File: src/rtl/store_buffer_if.sv
// Bus bundles for the store buffer: pipeline-side store/load/status port and
// the data-memory drain port.
interface store_buffer_if #(parameter int PTR_W = 2);
  logic         st_valid;
  logic [3:0]   st_we;
  logic [31:0]  st_addr;
  logic [31:0]  st_wdata;
  logic         st_ready;
  logic         ld_valid;
  logic [31:0]  ld_addr;
  logic         ld_hazard;
  logic         empty;
  logic [PTR_W:0] count;
  logic         misalign;

  modport master (
    output st_valid, st_we, st_addr, st_wdata, ld_valid, ld_addr,
    input  st_ready, ld_hazard, empty, count, misalign
  );
  modport slave (
    input  st_valid, st_we, st_addr, st_wdata, ld_valid, ld_addr,
    output st_ready, ld_hazard, empty, count, misalign
  );
endinterface

interface store_buffer_mem_if;
  logic         mem_req;
  logic [31:0]  mem_addr;
  logic [3:0]   mem_we;
  logic [31:0]  mem_wdata;
  logic         mem_ack;

  modport master (output mem_req, mem_addr, mem_we, mem_wdata, input mem_ack);
  modport slave  (input mem_req, mem_addr, mem_we, mem_wdata, output mem_ack);
endinterface

File: src/rtl/store_buffer.sv
// In-order store buffer: lane-aligns stores, queues them, drains over req/ack
// and flags load hazards. STORE_BUF_MISALIGN_TRAP_EN drops misaligned stores.

// Per-entry word-address comparator for the load hazard check.
module store_buffer_hit (
  input  logic        vld,
  input  logic [29:0] ent_word,
  input  logic [29:0] ld_word,
  output logic        hit
);
  assign hit = vld & (ent_word == ld_word);
endmodule

module store_buffer #(
  parameter int DEPTH = 4,
  parameter int PTR_W = 2
) (
  input  logic                clk,
  input  logic                rst,
  store_buffer_if.slave       st,
  store_buffer_mem_if.master  mem
);
  typedef struct packed {
    logic [29:0] word;
    logic [3:0]  we;
    logic [31:0] wdata;
  } sb_entry_t;

  sb_entry_t            ent_q [DEPTH];
  logic [PTR_W-1:0]     wr_ptr, rd_ptr;
  logic [PTR_W:0]       count_q;
  logic [DEPTH-1:0]     ent_vld, hit;

  logic [1:0]           o;
  logic [7:0]           we_sh;
  logic [31:0]          wdata_sh;
  logic                 is_store, mis, push, pop;
  sb_entry_t            new_ent;

  assign o        = st.st_addr[1:0];
  assign we_sh    = {4'b0000, st.st_we} << o;
  assign wdata_sh = st.st_wdata << {o, 3'b000};
  assign new_ent  = '{word: st.st_addr[31:2], we: we_sh[3:0], wdata: wdata_sh};

  assign st.st_ready = count_q < (PTR_W+1)'(DEPTH);
  assign is_store    = st.st_valid & (st.st_we != 4'b0000) & st.st_ready;

`ifdef STORE_BUF_MISALIGN_TRAP_EN
  logic misalign_q;
  assign mis = ((st.st_we == 4'b0011) && (o == 2'd3)) ||
               ((st.st_we == 4'b1111) && (o != 2'd0));
  always_ff @(posedge clk or posedge rst) begin
    if (rst) misalign_q <= 1'b0;
    else     misalign_q <= is_store & mis;
  end
  assign st.misalign = misalign_q;
`else
  // Misaligned stores go through with upper lanes shifted out.
  assign mis         = 1'b0;
  assign st.misalign = 1'b0;
`endif

  assign push = is_store & ~mis;
  assign pop  = mem.mem_req & mem.mem_ack;

  always_ff @(posedge clk or posedge rst) begin
    if (rst) begin
      wr_ptr  <= '0;
      rd_ptr  <= '0;
      count_q <= '0;
    end else begin
      if (push) wr_ptr <= wr_ptr + 1'b1;
      if (pop)  rd_ptr <= rd_ptr + 1'b1;
      case ({push, pop})
        2'b10:   count_q <= count_q + 1'b1;
        2'b01:   count_q <= count_q - 1'b1;
        default: count_q <= count_q;
      endcase
    end
  end

  // Entry payload needs no reset; occupancy comes from pointers and count.
  always_ff @(posedge clk) begin
    if (push) ent_q[wr_ptr] <= new_ent;
  end

  for (genvar i = 0; i < DEPTH; i++) begin : g_ent
    logic [PTR_W-1:0] off;
    assign off        = PTR_W'(i) - rd_ptr;
    assign ent_vld[i] = {1'b0, off} < count_q;
    store_buffer_hit u_hit (
      .vld      (ent_vld[i]),
      .ent_word (ent_q[i].word),
      .ld_word  (st.ld_addr[31:2]),
      .hit      (hit[i])
    );
  end

  logic unused_ld_lo;
  assign unused_ld_lo = ^st.ld_addr[1:0];

  assign st.ld_hazard = st.ld_valid & (|hit);
  assign st.empty     = (count_q == '0);
  assign st.count     = count_q;

  assign mem.mem_req   = ~st.empty;
  assign mem.mem_addr  = {ent_q[rd_ptr].word, 2'b00};
  assign mem.mem_we    = ent_q[rd_ptr].we;
  assign mem.mem_wdata = ent_q[rd_ptr].wdata;
endmodule

File: src/flat_wrapper.sv
// flat-port wrapper written by rule: the top's interface ports become plain ports
module store_buffer_flat 
#(
  parameter int DEPTH = 4,
  parameter int PTR_W = 2
)
  (clk, rst, st_st_valid, st_st_we, st_st_addr, st_st_wdata, st_ld_valid, st_ld_addr, st_st_ready, st_ld_hazard, st_empty, st_count, st_misalign, mem_mem_req, mem_mem_addr, mem_mem_we, mem_mem_wdata, mem_mem_ack);
  store_buffer_if #(.PTR_W(PTR_W)) st_i ();
  store_buffer_mem_if mem_i ();
  input  logic clk;
  input  logic rst;
  input wire logic [$bits(st_i.st_valid)-1:0] st_st_valid;
  input wire logic [$bits(st_i.st_we)-1:0] st_st_we;
  input wire logic [$bits(st_i.st_addr)-1:0] st_st_addr;
  input wire logic [$bits(st_i.st_wdata)-1:0] st_st_wdata;
  input wire logic [$bits(st_i.ld_valid)-1:0] st_ld_valid;
  input wire logic [$bits(st_i.ld_addr)-1:0] st_ld_addr;
  output wire logic [$bits(st_i.st_ready)-1:0] st_st_ready;
  output wire logic [$bits(st_i.ld_hazard)-1:0] st_ld_hazard;
  output wire logic [$bits(st_i.empty)-1:0] st_empty;
  output wire logic [$bits(st_i.count)-1:0] st_count;
  output wire logic [$bits(st_i.misalign)-1:0] st_misalign;
  output wire logic [$bits(mem_i.mem_req)-1:0] mem_mem_req;
  output wire logic [$bits(mem_i.mem_addr)-1:0] mem_mem_addr;
  output wire logic [$bits(mem_i.mem_we)-1:0] mem_mem_we;
  output wire logic [$bits(mem_i.mem_wdata)-1:0] mem_mem_wdata;
  input wire logic [$bits(mem_i.mem_ack)-1:0] mem_mem_ack;
  assign st_i.st_valid = st_st_valid;
  assign st_i.st_we = st_st_we;
  assign st_i.st_addr = st_st_addr;
  assign st_i.st_wdata = st_st_wdata;
  assign st_i.ld_valid = st_ld_valid;
  assign st_i.ld_addr = st_ld_addr;
  assign st_st_ready = st_i.st_ready;
  assign st_ld_hazard = st_i.ld_hazard;
  assign st_empty = st_i.empty;
  assign st_count = st_i.count;
  assign st_misalign = st_i.misalign;
  assign mem_mem_req = mem_i.mem_req;
  assign mem_mem_addr = mem_i.mem_addr;
  assign mem_mem_we = mem_i.mem_we;
  assign mem_mem_wdata = mem_i.mem_wdata;
  assign mem_i.mem_ack = mem_mem_ack;
  store_buffer #(.DEPTH(DEPTH), .PTR_W(PTR_W)) u_core (.clk(clk), .rst(rst), .st(st_i), .mem(mem_i));
endmodule
File: config.mk
export PLATFORM = asap7
export DESIGN_NAME = store_buffer_flat
export DESIGN_NICKNAME = d
export VERILOG_FILES = /design/src/rtl/store_buffer_if.sv /design/src/rtl/store_buffer.sv /design/src/flat_wrapper.sv
export SDC_FILE = /design/constraint.sdc
export NUM_CORES = 1
export LEC_CHECK = 0
export BUFFER_PORTS_ARGS = -buffer_cell BUFx2_ASAP7_75t_R
export CAP_MARGIN = 5
export CORE_UTILIZATION = 35
export CORNER = BC
export DETAILED_ROUTE_END_ITERATION = 10
export HOLD_SLACK_MARGIN = 3.0
export MAX_ROUTING_LAYER = M5
export PLACE_DENSITY = 0.54
export SKIP_CTS_REPAIR_TIMING = 1
export SLEW_MARGIN = 20
export SYNTH_ARGS = -nofsm -noshare
export SYNTH_HDL_FRONTEND = slang
export SYNTH_SLANG_ARGS = --single-unit
File: constraint.sdc
# times in ps, capacitances in fF
create_clock -name clk -period 180 [get_ports clk]
set_clock_uncertainty 10 [all_clocks]
set_input_delay 0 -clock clk [delete_from_list [all_inputs] [get_ports clk]]
set_output_delay 0 -clock clk [all_outputs]
set_load 5 [all_outputs]
==> qor.yml, run 1 <==
layout_commonest_cell: "BUFx2"
pre_cts_slack_ps: -14.9
period_share_pct: 148
drtPass1Iterations: 4
p_leak_nw: 194
worstPathRequired_ps: 170
worst_pin_slew_ps: 73.1
viasPerCell: 7.00
postRouteAntennaNets: 0
synth_area_sq_um: 214
setup_viol: 337
drcViolationCount: 0
slew_viol_final: 0
dieArea_sq_um: 714
end_kind: "primary output"
die_h_um: 26.7
hold_path.class: "input port to register"
die_w_um: 26.7
fmax_ghz: 3.76
clk_path_buf_depth: 3
drt-initial-drc-count: 377
setup_tns_ps: -9175
nets: 2451
root_buffer: "BUFx8"
hpwl_um: 4410
coreArea_sq_um: 606
status: "finished with violations"
cts_tree: "built"
start_kind: "register"
n_antenna_cell: 0
synth_area_leaders: "DFFHQNx1 36%, AO21x1 13%, NOR2x1 7.9%"
ys_ff_latch: 271
numCtsBuffers: 16
drive_above_1_share_pct: 52.6
synthCells: 1707
clk_pin_slew_worst_paths_ps: 19
rows: 91
synth_cell_types: 40
gr-usage-all-layers_pct: 12.6
layout-area-overhead-vs-synth_pct: 32.7
cp.arrival_ps: 256
clock_latency_ps: 67
synth_top_cell_by_area: "DFFHQNx1"
synth-seq-area-share_pct: 37.2
overflow: 0
grt_pass1_vias: 14000
worstPathMaxFanout: 8
hold_viol: 0
power_density_mw_per_mm2: 60500
wirelength_um: 6580
holdWs_ps: 2.50
layout_common_cells: "497 x BUFx2, 322 x AO21x1, 264 x DFFHQNx1"
grt_max_degree: 28
rsz0062_at_grt: "yes"
layout_min_cycle_time_ps: 266
ir_drop_uv: 16100
fin_ws_ps: -86.2
yosys_warnings: 1
portBuffers: 175
wl_per_cell_um: 2.59
vias: 17800
postPlaceCellArea_sq_um: 239
grt_pass1_wl_um: 8450
synth_top_cell_area_share_pct: 36.0
gp_congestion: 0.644
final_cell_area_sq_um: 284
max_cap_violations: 0
h-tree-depth: 1
failed_checks: "setup timing"
synth.avg_cell_area_sq_um: 0.125
start_util_pct: 35.3
io_pins: 181
max-slew-margin-rel_pct: 77.2
cts_sinks: 271
path_class: "register to primary output"
==> flip-flops by register name, summed over array words and instances, names as in the netlist <==
register	flops
u_core.wr_ptr	2
u_core.ent_q	264
u_core.st.count	3
u_core.rd_ptr	2
==> through the flow <==
| step | std cells | power (mW) | utilization [%] |
|---|---|---|---|
| after floorplan | 1715 | 12.2 | - |
| after detailed placement | 2119 | 14.3 | 39.4 |
| after global placement | 2119 | 14.3 | 39.4 |
| final | 2538 | 17.2 | 46.8 |
| after global routing | 2538 | 17.6 | 46.8 |
| after CTS | 2147 | 16.2 | 40.6 |
==> power by group <==
part	leakage, nW	total, mW	switching, mW	internal (mW)
combinational	145	10.2	4.82	5.37
sequential	42.2	5.05	0.707	4.34
clock	6.85	1.93	0.878	1.05
total	194	17.2	6.41	10.8
==> kinds of logic after synthesis <==
logic type	share of synthesized area, %
compound gates	24.0
simple gates	21.7
buf+inv	8.52
flops	37.2
xor+xnor	8.32
fa+ha+maj	0.123
other cells	0.0409
==> cell usage after synthesis <==
master and count:
AO33x2 1, OR3x2 2, BUFx6f 18, NAND3x1 1
OR3x1 3, AND3x2 2, TIELOx1 1, OA31x2 1
AND4x1 33, NAND3x2 1, TIEHIx1 1, OAI22x1 1
OA21x2 37, NOR2x1 193, BUFx2 69, DFFASRHQNx1 7
OR4x1 1, OA211x2 77, OR2x2 24, AOI221x1 2
AO21x2 50, AND5x1 3, BUFx12f 4, INVx1 153
AOI22x1 5, AO21x1 324, OA22x2 2, DFFHQNx1 264
NAND2x1 104, INVx2 1, BUFx4f 5, AO22x1 9
AND2x2 144, AND3x4 1, AOI21x1 18, XNOR2x2 7
XOR2x2 104, MAJx2 2, AND3x1 7, BUFx3 25
==> worst paths after layout <==
path | startpoint | end | slack [ps] | depth (start not counted)
min in group asynchronous | rst | u_core.rd_ptr[0] | 12 | 9
max in group asynchronous | rst | u_core.st.count[2] | 129 | 9
worst max register to register | u_core.st.count[2] | u_core.ent_q[3][52] | -32 | 9
worst min-delay path | st_st_addr[11] | u_core.ent_q[2][45] | 3 | 7
worst min register to register | u_core.ent_q[0][10] | u_core.ent_q[0][10] | 35 | 2
worst max-delay path | u_core.rd_ptr[0] | st_ld_hazard | -86 | 8
==> critical path, stage by stage, from the launching register on <==
cell	delay, ps
DFFASRHQNx1	53
BUFx3	22
BUFx12f	16
NOR2x1	8
AO21x1	13
NAND2x1	9
AO33x2	31
OA31x2	20
BUFx6f	15
==> metal layers <==
| layer | global-route usage [%] | routed length, um | vias up |
|---|---|---|---|
| M7 | - | 0 | - |
| M6 | - | 0 | 0 |
| M5 | 1.58 | 143 | 0 |
| M4 | 1.88 | 569 | 131 |
| M3 | 19.7 | 3250 | 996 |
| M2 | 23.7 | 2620 | 9794 |
| M1 | - | - | 6847 |
==> area by class of cell <==
class / count / area (sq um)
fill: 3071 / 323
multi-input combinational: 1161 / 119
sequential: 271 / 79.6
timing repair buffer: 732 / 65.0
inverter: 154 / 6.79
clock buffer: 25 / 6.65
tap: 182 / 5.31
clock inverter: 3 / 0.554
tie: 10 / 0.437
Power figures use the tool's default switching activity.
==> run 2, diff against run 1 <==
ABC_AREA = 1   (was not set)
==> run 2 against run 1 <==
Compared with the run above: clock power shrank 6%; die area shrank 0.28%; non-clock buffer count grew 18; synthesized area decreased by 0.31%; critical path depth up 3; utilization decreased by 0.078 points; synthesized cell count decreased by 0.82%; the flow still finishes with violations (setup timing); worst setup slack improved by 8.9 ps; critical path type unchanged; critical endpoint unchanged; global-route usage is 0.29 points lower; via count is 2.1% lower; wire length is 4.6% lower; first-iteration DRC count increased by 1.3%.
==> qor.yml, run 2 <==
status: "finished with violations"
failed_checks: "setup timing"
p_comb_share_pct: 59.5
start_util_pct: 35.2
drive_above_1_share_pct: 43.3
drcViolationCount: 0
placedCellCount: 2112
largest-register: "u_core.ent_q"
start_kind: "register"
worstPathMaxFanout: 8
synth.most_common_cell: "AO21x1"
dieArea_sq_um: 712
hold_end: "u_core.ent_q[2][65]"
gp_congestion: 0.628
p_switching_mw: 6.90
setup_viol: 339
wirelength_um: 6270
clk_path_buf_depth: 3
ys_ff_latch: 271
slew_viol_final: 0
grt_max_degree: 34
rows: 91
p_int_mw: 10.7
max_cap_violations: 0
path_class: "register to primary output"
ys_dominant_reg_cell: "DFFHQNx1"
yosys_warnings: 1
synth_area_leaders: "DFFHQNx1 36%, AO21x1 20%, NOR2x1 12%"
worstPathRequired_ps: 170
cts_sinks: 271
hpwl_um: 4320
synth_top_cell_area_share_pct: 36.1
viasPerCell: 6.88
max-slew-margin-rel_pct: 78.9
drt-initial-drc-count: 382
p_clk_share_pct: 10.3
power_density_mw_per_mm2: 62400
cp.arrival_ps: 247
root_buffer: "BUFx8"
clk_pin_slew_worst_paths_ps: 15
die_h_um: 26.7
cts_tree: "built"
synthXorXnorAreaFrac_pct: 7.60
numCtsBuffers: 16
async_flop_share_pct: 2.58
layout-area-overhead-vs-synth_pct: 32.6
rsz0062_at_grt: "yes"
hold_path.class: "input port to register"
coreArea_sq_um: 605
fin_ws_ps: -77.3
synth_comb_area_leader: "compound AO/OA/AOI/OAI gates"
wl_per_cell_um: 2.48
fmax_ghz: 3.89
min-delay-start: "st_st_addr[31]"
seqPwrFrac_pct: 30.2
io_pins: 181
synth_top_cell_by_area: "DFFHQNx1"
rr_worst_depth: 8
synthCells: 1693
gr-usage-all-layers_pct: 12.3
switching_share_pct: 39.1
reg2reg_slack_ps: -50
die_w_um: 26.7
nets: 2442
overflow: 0
grt_pass1_vias: 14000
clock_latency_ps: 65
layout_min_cycle_time_ps: 257
largest_reg_flops: 264
synthTopCellsByCount: "493 x AO21x1, 297 x NOR2x1, 264 x DFFHQNx1"
period_share_pct: 143
grt_pass1_wl_um: 8290
worst_pin_slew_ps: 67.5
end_kind: "primary output"
synth_cell_types: 37
r2r_end: "u_core.ent_q[3][47]"
synth_fa_ha_area_share_pct: 0
layout_common_cells: "506 x BUFx2, 493 x AO21x1, 264 x DFFHQNx1"
postRouteAntennaNets: 0
h-tree-depth: 1
reg2reg_from: "u_core.st.count[2]"
synth-seq-area-share_pct: 37.4
synth-compound-area-share_pct: 27.4
n_antenna_cell: 0
synth.avg_cell_area_sq_um: 0.126
layout_commonest_cell: "BUFx2"
drtPass1Iterations: 4
portBuffers: 175
ir_drop_uv: 15900
vias: 17400
p_leak_nw: 179
hold_path_depth: 7
holdWs_ps: 3.17
hold_viol: 0
synth_area_sq_um: 213
synthSimpleGateAreaFrac_pct: 21.5
stdcell_count: 2529
-- run 2: cell count changes in the layout (fill, tap and decap cells not counted), moves of 57 or more --
cell,change
AO21x1,+171
INVx1,-111
AND2x2,-102
OA211x2,-77
NOR2x1,+61
NAND2x1,+57
-- run 2: how the worst max path moves through the flow --
| stage | startpoint | endpoint | slack (ps) | depth (start not counted) |
|---|---|---|---|---|
| finish | u_core.rd_ptr[0] | st_ld_hazard | -77 | 11 |
| global route | u_core.rd_ptr[0] | st_ld_hazard | -85 | 11 |
| CTS | u_core.st.count[2] | st_ld_hazard | -88 | 11 |
| detailed placement | st_st_we[1] | u_core.ent_q[1][56] | -26 | 9 |
| global placement | st_st_we[1] | u_core.ent_q[1][56] | -26 | 9 |
| floorplan | u_core.st.count[2] | u_core.ent_q[3][52] | -41 | 9 |
-- run 2: logic make-up (layout without fill, tap and decap cells) --
kind of cell / count (synthesis) / in the layout
buf+inv: 185 / 828
simple gates: 512 / 515
xor+xnor: 101 / 101
flops: 271 / 271
other cells: 2 / 10
compound gates: 622 / 622
-- run 2: area by class of cell --
class / instances / area, sq um
Sequential cell: 271 / 79.6
Timing Repair Buffer: 750 / 63.5
Fill cell: 3054 / 322
Multi-Input combinational cell: 1238 / 125
Timing Repair inverter: 1 / 0.0875
Inverter: 49 / 2.52
Tie cell: 10 / 0.437
Clock buffer: 24 / 6.14
Tap cell: 182 / 5.31
Clock inverter: 4 / 0.350
-- run 2: worst max-delay path: stages, from the launching register on --
cell and delay, ps:
DFFASRHQNx1 46, BUFx6f 19, NOR2x1 13, AOI21x1 14, NOR2x1 10, NAND2x1 12
NOR2x1 9, NAND2x1 11, NAND2x1 8, NOR2x1 11, AOI21x1 8, BUFx3 18
-- run 2: power groups by stage --
stage / registers, mW / logic, mW / clock network (mW)
6_report: 5.33 / 10.5 / 1.81
5_1_grt: 5.39 / 10.9 / 1.89
4_1_cts: 5.33 / 9.70 / 1.83
3_5_place_dp: 5.41 / 9.66 / 0
3_3_place_gp: 5.40 / 9.64 / 0
2_1_floorplan: 5.45 / 7.39 / 0
-- run 2: through the flow --
stage	setup TNS, ps	utilization [%]	area [sq um]	worst slack [ps]	power (mW)
after floorplan	-8297	-	220	-41.1	12.8
after CTS	-7618	41.1	249	-87.6	16.9
after global routing	-13314	46.7	283	-84.9	18.2
after detailed placement	-3873	40.0	242	-25.8	15.1
after global placement	-3972	40.0	242	-26.1	15.0
final	-11315	46.7	283	-77.3	17.6
-- run 2: metal layers --
| metal | routed length [um] | part of all wire [%] | global-route usage [%] |
|---|---|---|---|
| M2 | 2500 | 40 | 23.1 |
| M3 | 3220 | 51 | 19.6 |
| M4 | 438 | 7.0 | 1.57 |
| M5 | 117 | 1.9 | 1.29 |
| M6 | 0 | 0 | - |
| M7 | 0 | 0 | - |
==> run 3, diff against run 2 <==
CTS_BUF_LIST = BUFx4_ASAP7_75t_R BUFx8_ASAP7_75t_R   (was not set)
==> run 3 against run 2 <==
Compared with the run above: the run still ends with setup timing unresolved; combinational power about the same; utilization decreased by 0.33 points; worst hold slack improved by 0.84 ps; worst setup slack improved by 5.4 ps; sequential share of layout area increased by 0.20 points; largest cell class unchanged.
==> qor.yml, run 3 (same netlist as run 2, synthesis figures left out) <==
drt-initial-drc-count: 286
h-tree-depth: 2
grt_pass1_vias: 14200
ir_drop_uv: 13900
period_share_pct: 140
clk_pin_slew_worst_paths_ps: 12
largest-register: "u_core.ent_q"
fmax_ghz: 3.97
start_kind: "register"
drtPass1Iterations: 5
layout_min_cycle_time_ps: 252
hold_viol: 0
cts_tree: "built"
n_antenna_cell: 0
drcViolationCount: 0
max_cap_violations: 0
wirelength_um: 6140
max-slew-margin-rel_pct: 78.8
clock_latency_ps: 64
r2r_end: "u_core.ent_q[1][56]"
layout_common_cells: "493 x AO21x1, 474 x BUFx2, 264 x DFFHQNx1"
viasPerCell: 6.84
worst_pin_slew_ps: 67.7
power_density_mw_per_mm2: 63400
min-delay-start: "st_st_addr[30]"
drive_above_1_share_pct: 42.5
hold_path.class: "input port to register"
vias: 17300
coreArea_sq_um: 605
crit_path_top_delay_cell: "DFFASRHQNx1"
cts_sinks: 271
nets: 2421
postRouteAntennaNets: 0
final_cell_area_sq_um: 281
worstPathMaxFanout: 5
postPlaceCellArea_sq_um: 242
status: "finished with violations"
max_stage_delay_ps: 48
dieArea_sq_um: 712
hpwl_um: 4320
numCtsBuffers: 35
clk_path_buf_depth: 3
overflow: 0
failed_checks: "setup timing"
rr_worst_depth: 9
layout_commonest_cell: "AO21x1"
layout-area-overhead-vs-synth_pct: 31.6
die_h_um: 26.7
gr-usage-all-layers_pct: 12.5
end_kind: "primary output"
largest_reg_flops: 264
path_class: "register to primary output"
portBuffers: 175
fin_util_pct: 46.4
worstPathRequired_ps: 170
cp.arrival_ps: 242
grt_max_degree: 34
setup_tns_ps: -10510
p_leak_nw: 176
hold_path_depth: 7
die_w_um: 26.7
crit_chain: "BUFx3 > OAI21x1 > AOI21x1 > NOR2x1 > NAND2x1 > NOR2x1 > NAND2x1 > NAND2x1 > NOR2x1 > AOI21x1 > BUFx3"
rows: 91
gp_congestion: 0.628
reg2reg_from: "u_core.st.count[2]"
setup_viol: 322
io_pins: 181
root_buffer: "BUFx8"
grt_pass1_wl_um: 8380
slew_viol_final: 0
reg2reg_slack_ps: -46
start_util_pct: 35.2
fin_ws_ps: -71.8
hold_end: "u_core.ent_q[2][64]"
rsz0062_at_grt: "yes"
wl_per_cell_um: 2.43
[run 3: layout make-up]
type,instances,area (sq um)
fillers,3067,324
multi-input cells,1235,123
flip-flops and latches,271,79.6
repair buffers,713,60.1
clock buffers,55,8.75
well taps,182,5.31
inverters,49,2.57
clock inverters,7,0.496
tie cells,10,0.437
repair inverters,1,0.0875
[run 3: power by group]
group / internal (mW) / total, mW / switching (mW)
registers: 4.39 / 5.33 / 0.944
clock network: 1.25 / 2.12 / 0.878
logic: 5.32 / 10.3 / 5.01
total: 11.0 / 17.8 / 6.83
[run 3: routing by layer]
layer	up-vias	wire, um	global-route usage, %
M1	6842	-	-
M2	9432	2400	23.1
M3	847	3120	19.7
M4	146	475	2.17
M5	0	148	1.65
M6	0	0	-
M7	-	0	-
[run 3: worst max-delay path by stage]
stage / from / end / slack, ps / cells past startpoint
2_1_floorplan: u_core.st.count[2] / u_core.ent_q[3][52] / -41 / 9
3_3_place_gp: st_st_we[1] / u_core.ent_q[1][56] / -26 / 9
3_5_place_dp: st_st_we[1] / u_core.ent_q[1][56] / -26 / 9
4_1_cts: u_core.st.count[2] / st_ld_hazard / -87 / 11
5_1_grt: u_core.rd_ptr[1] / st_ld_hazard / -83 / 11
6_report: u_core.rd_ptr[1] / st_ld_hazard / -72 / 11
[run 3: critical path, delay by kind of cell, from the launching register on]
| kind | cells | cell delay (ps) |
|---|---|---|
| compound gates | 3 | 29 |
| flops | 1 | 48 |
| simple gates | 6 | 60 |
| buf+inv | 2 | 39 |
[run 3: per-stage QoR]
stage | worst slack [ps] | power [mW] | hold slack [ps] | std cells
final | -71.8 | 17.8 | 4.01 | 2523
after global routing | -82.9 | 18.4 | 3.13 | 2523
after CTS | -87.4 | 17.2 | -67.0 | 2174
after detailed placement | -25.8 | 15.1 | 1.58 | 2112
after global placement | -26.1 | 15.0 | 2.13 | 2112
after floorplan | -41.1 | 12.8 | -12.6 | 1701
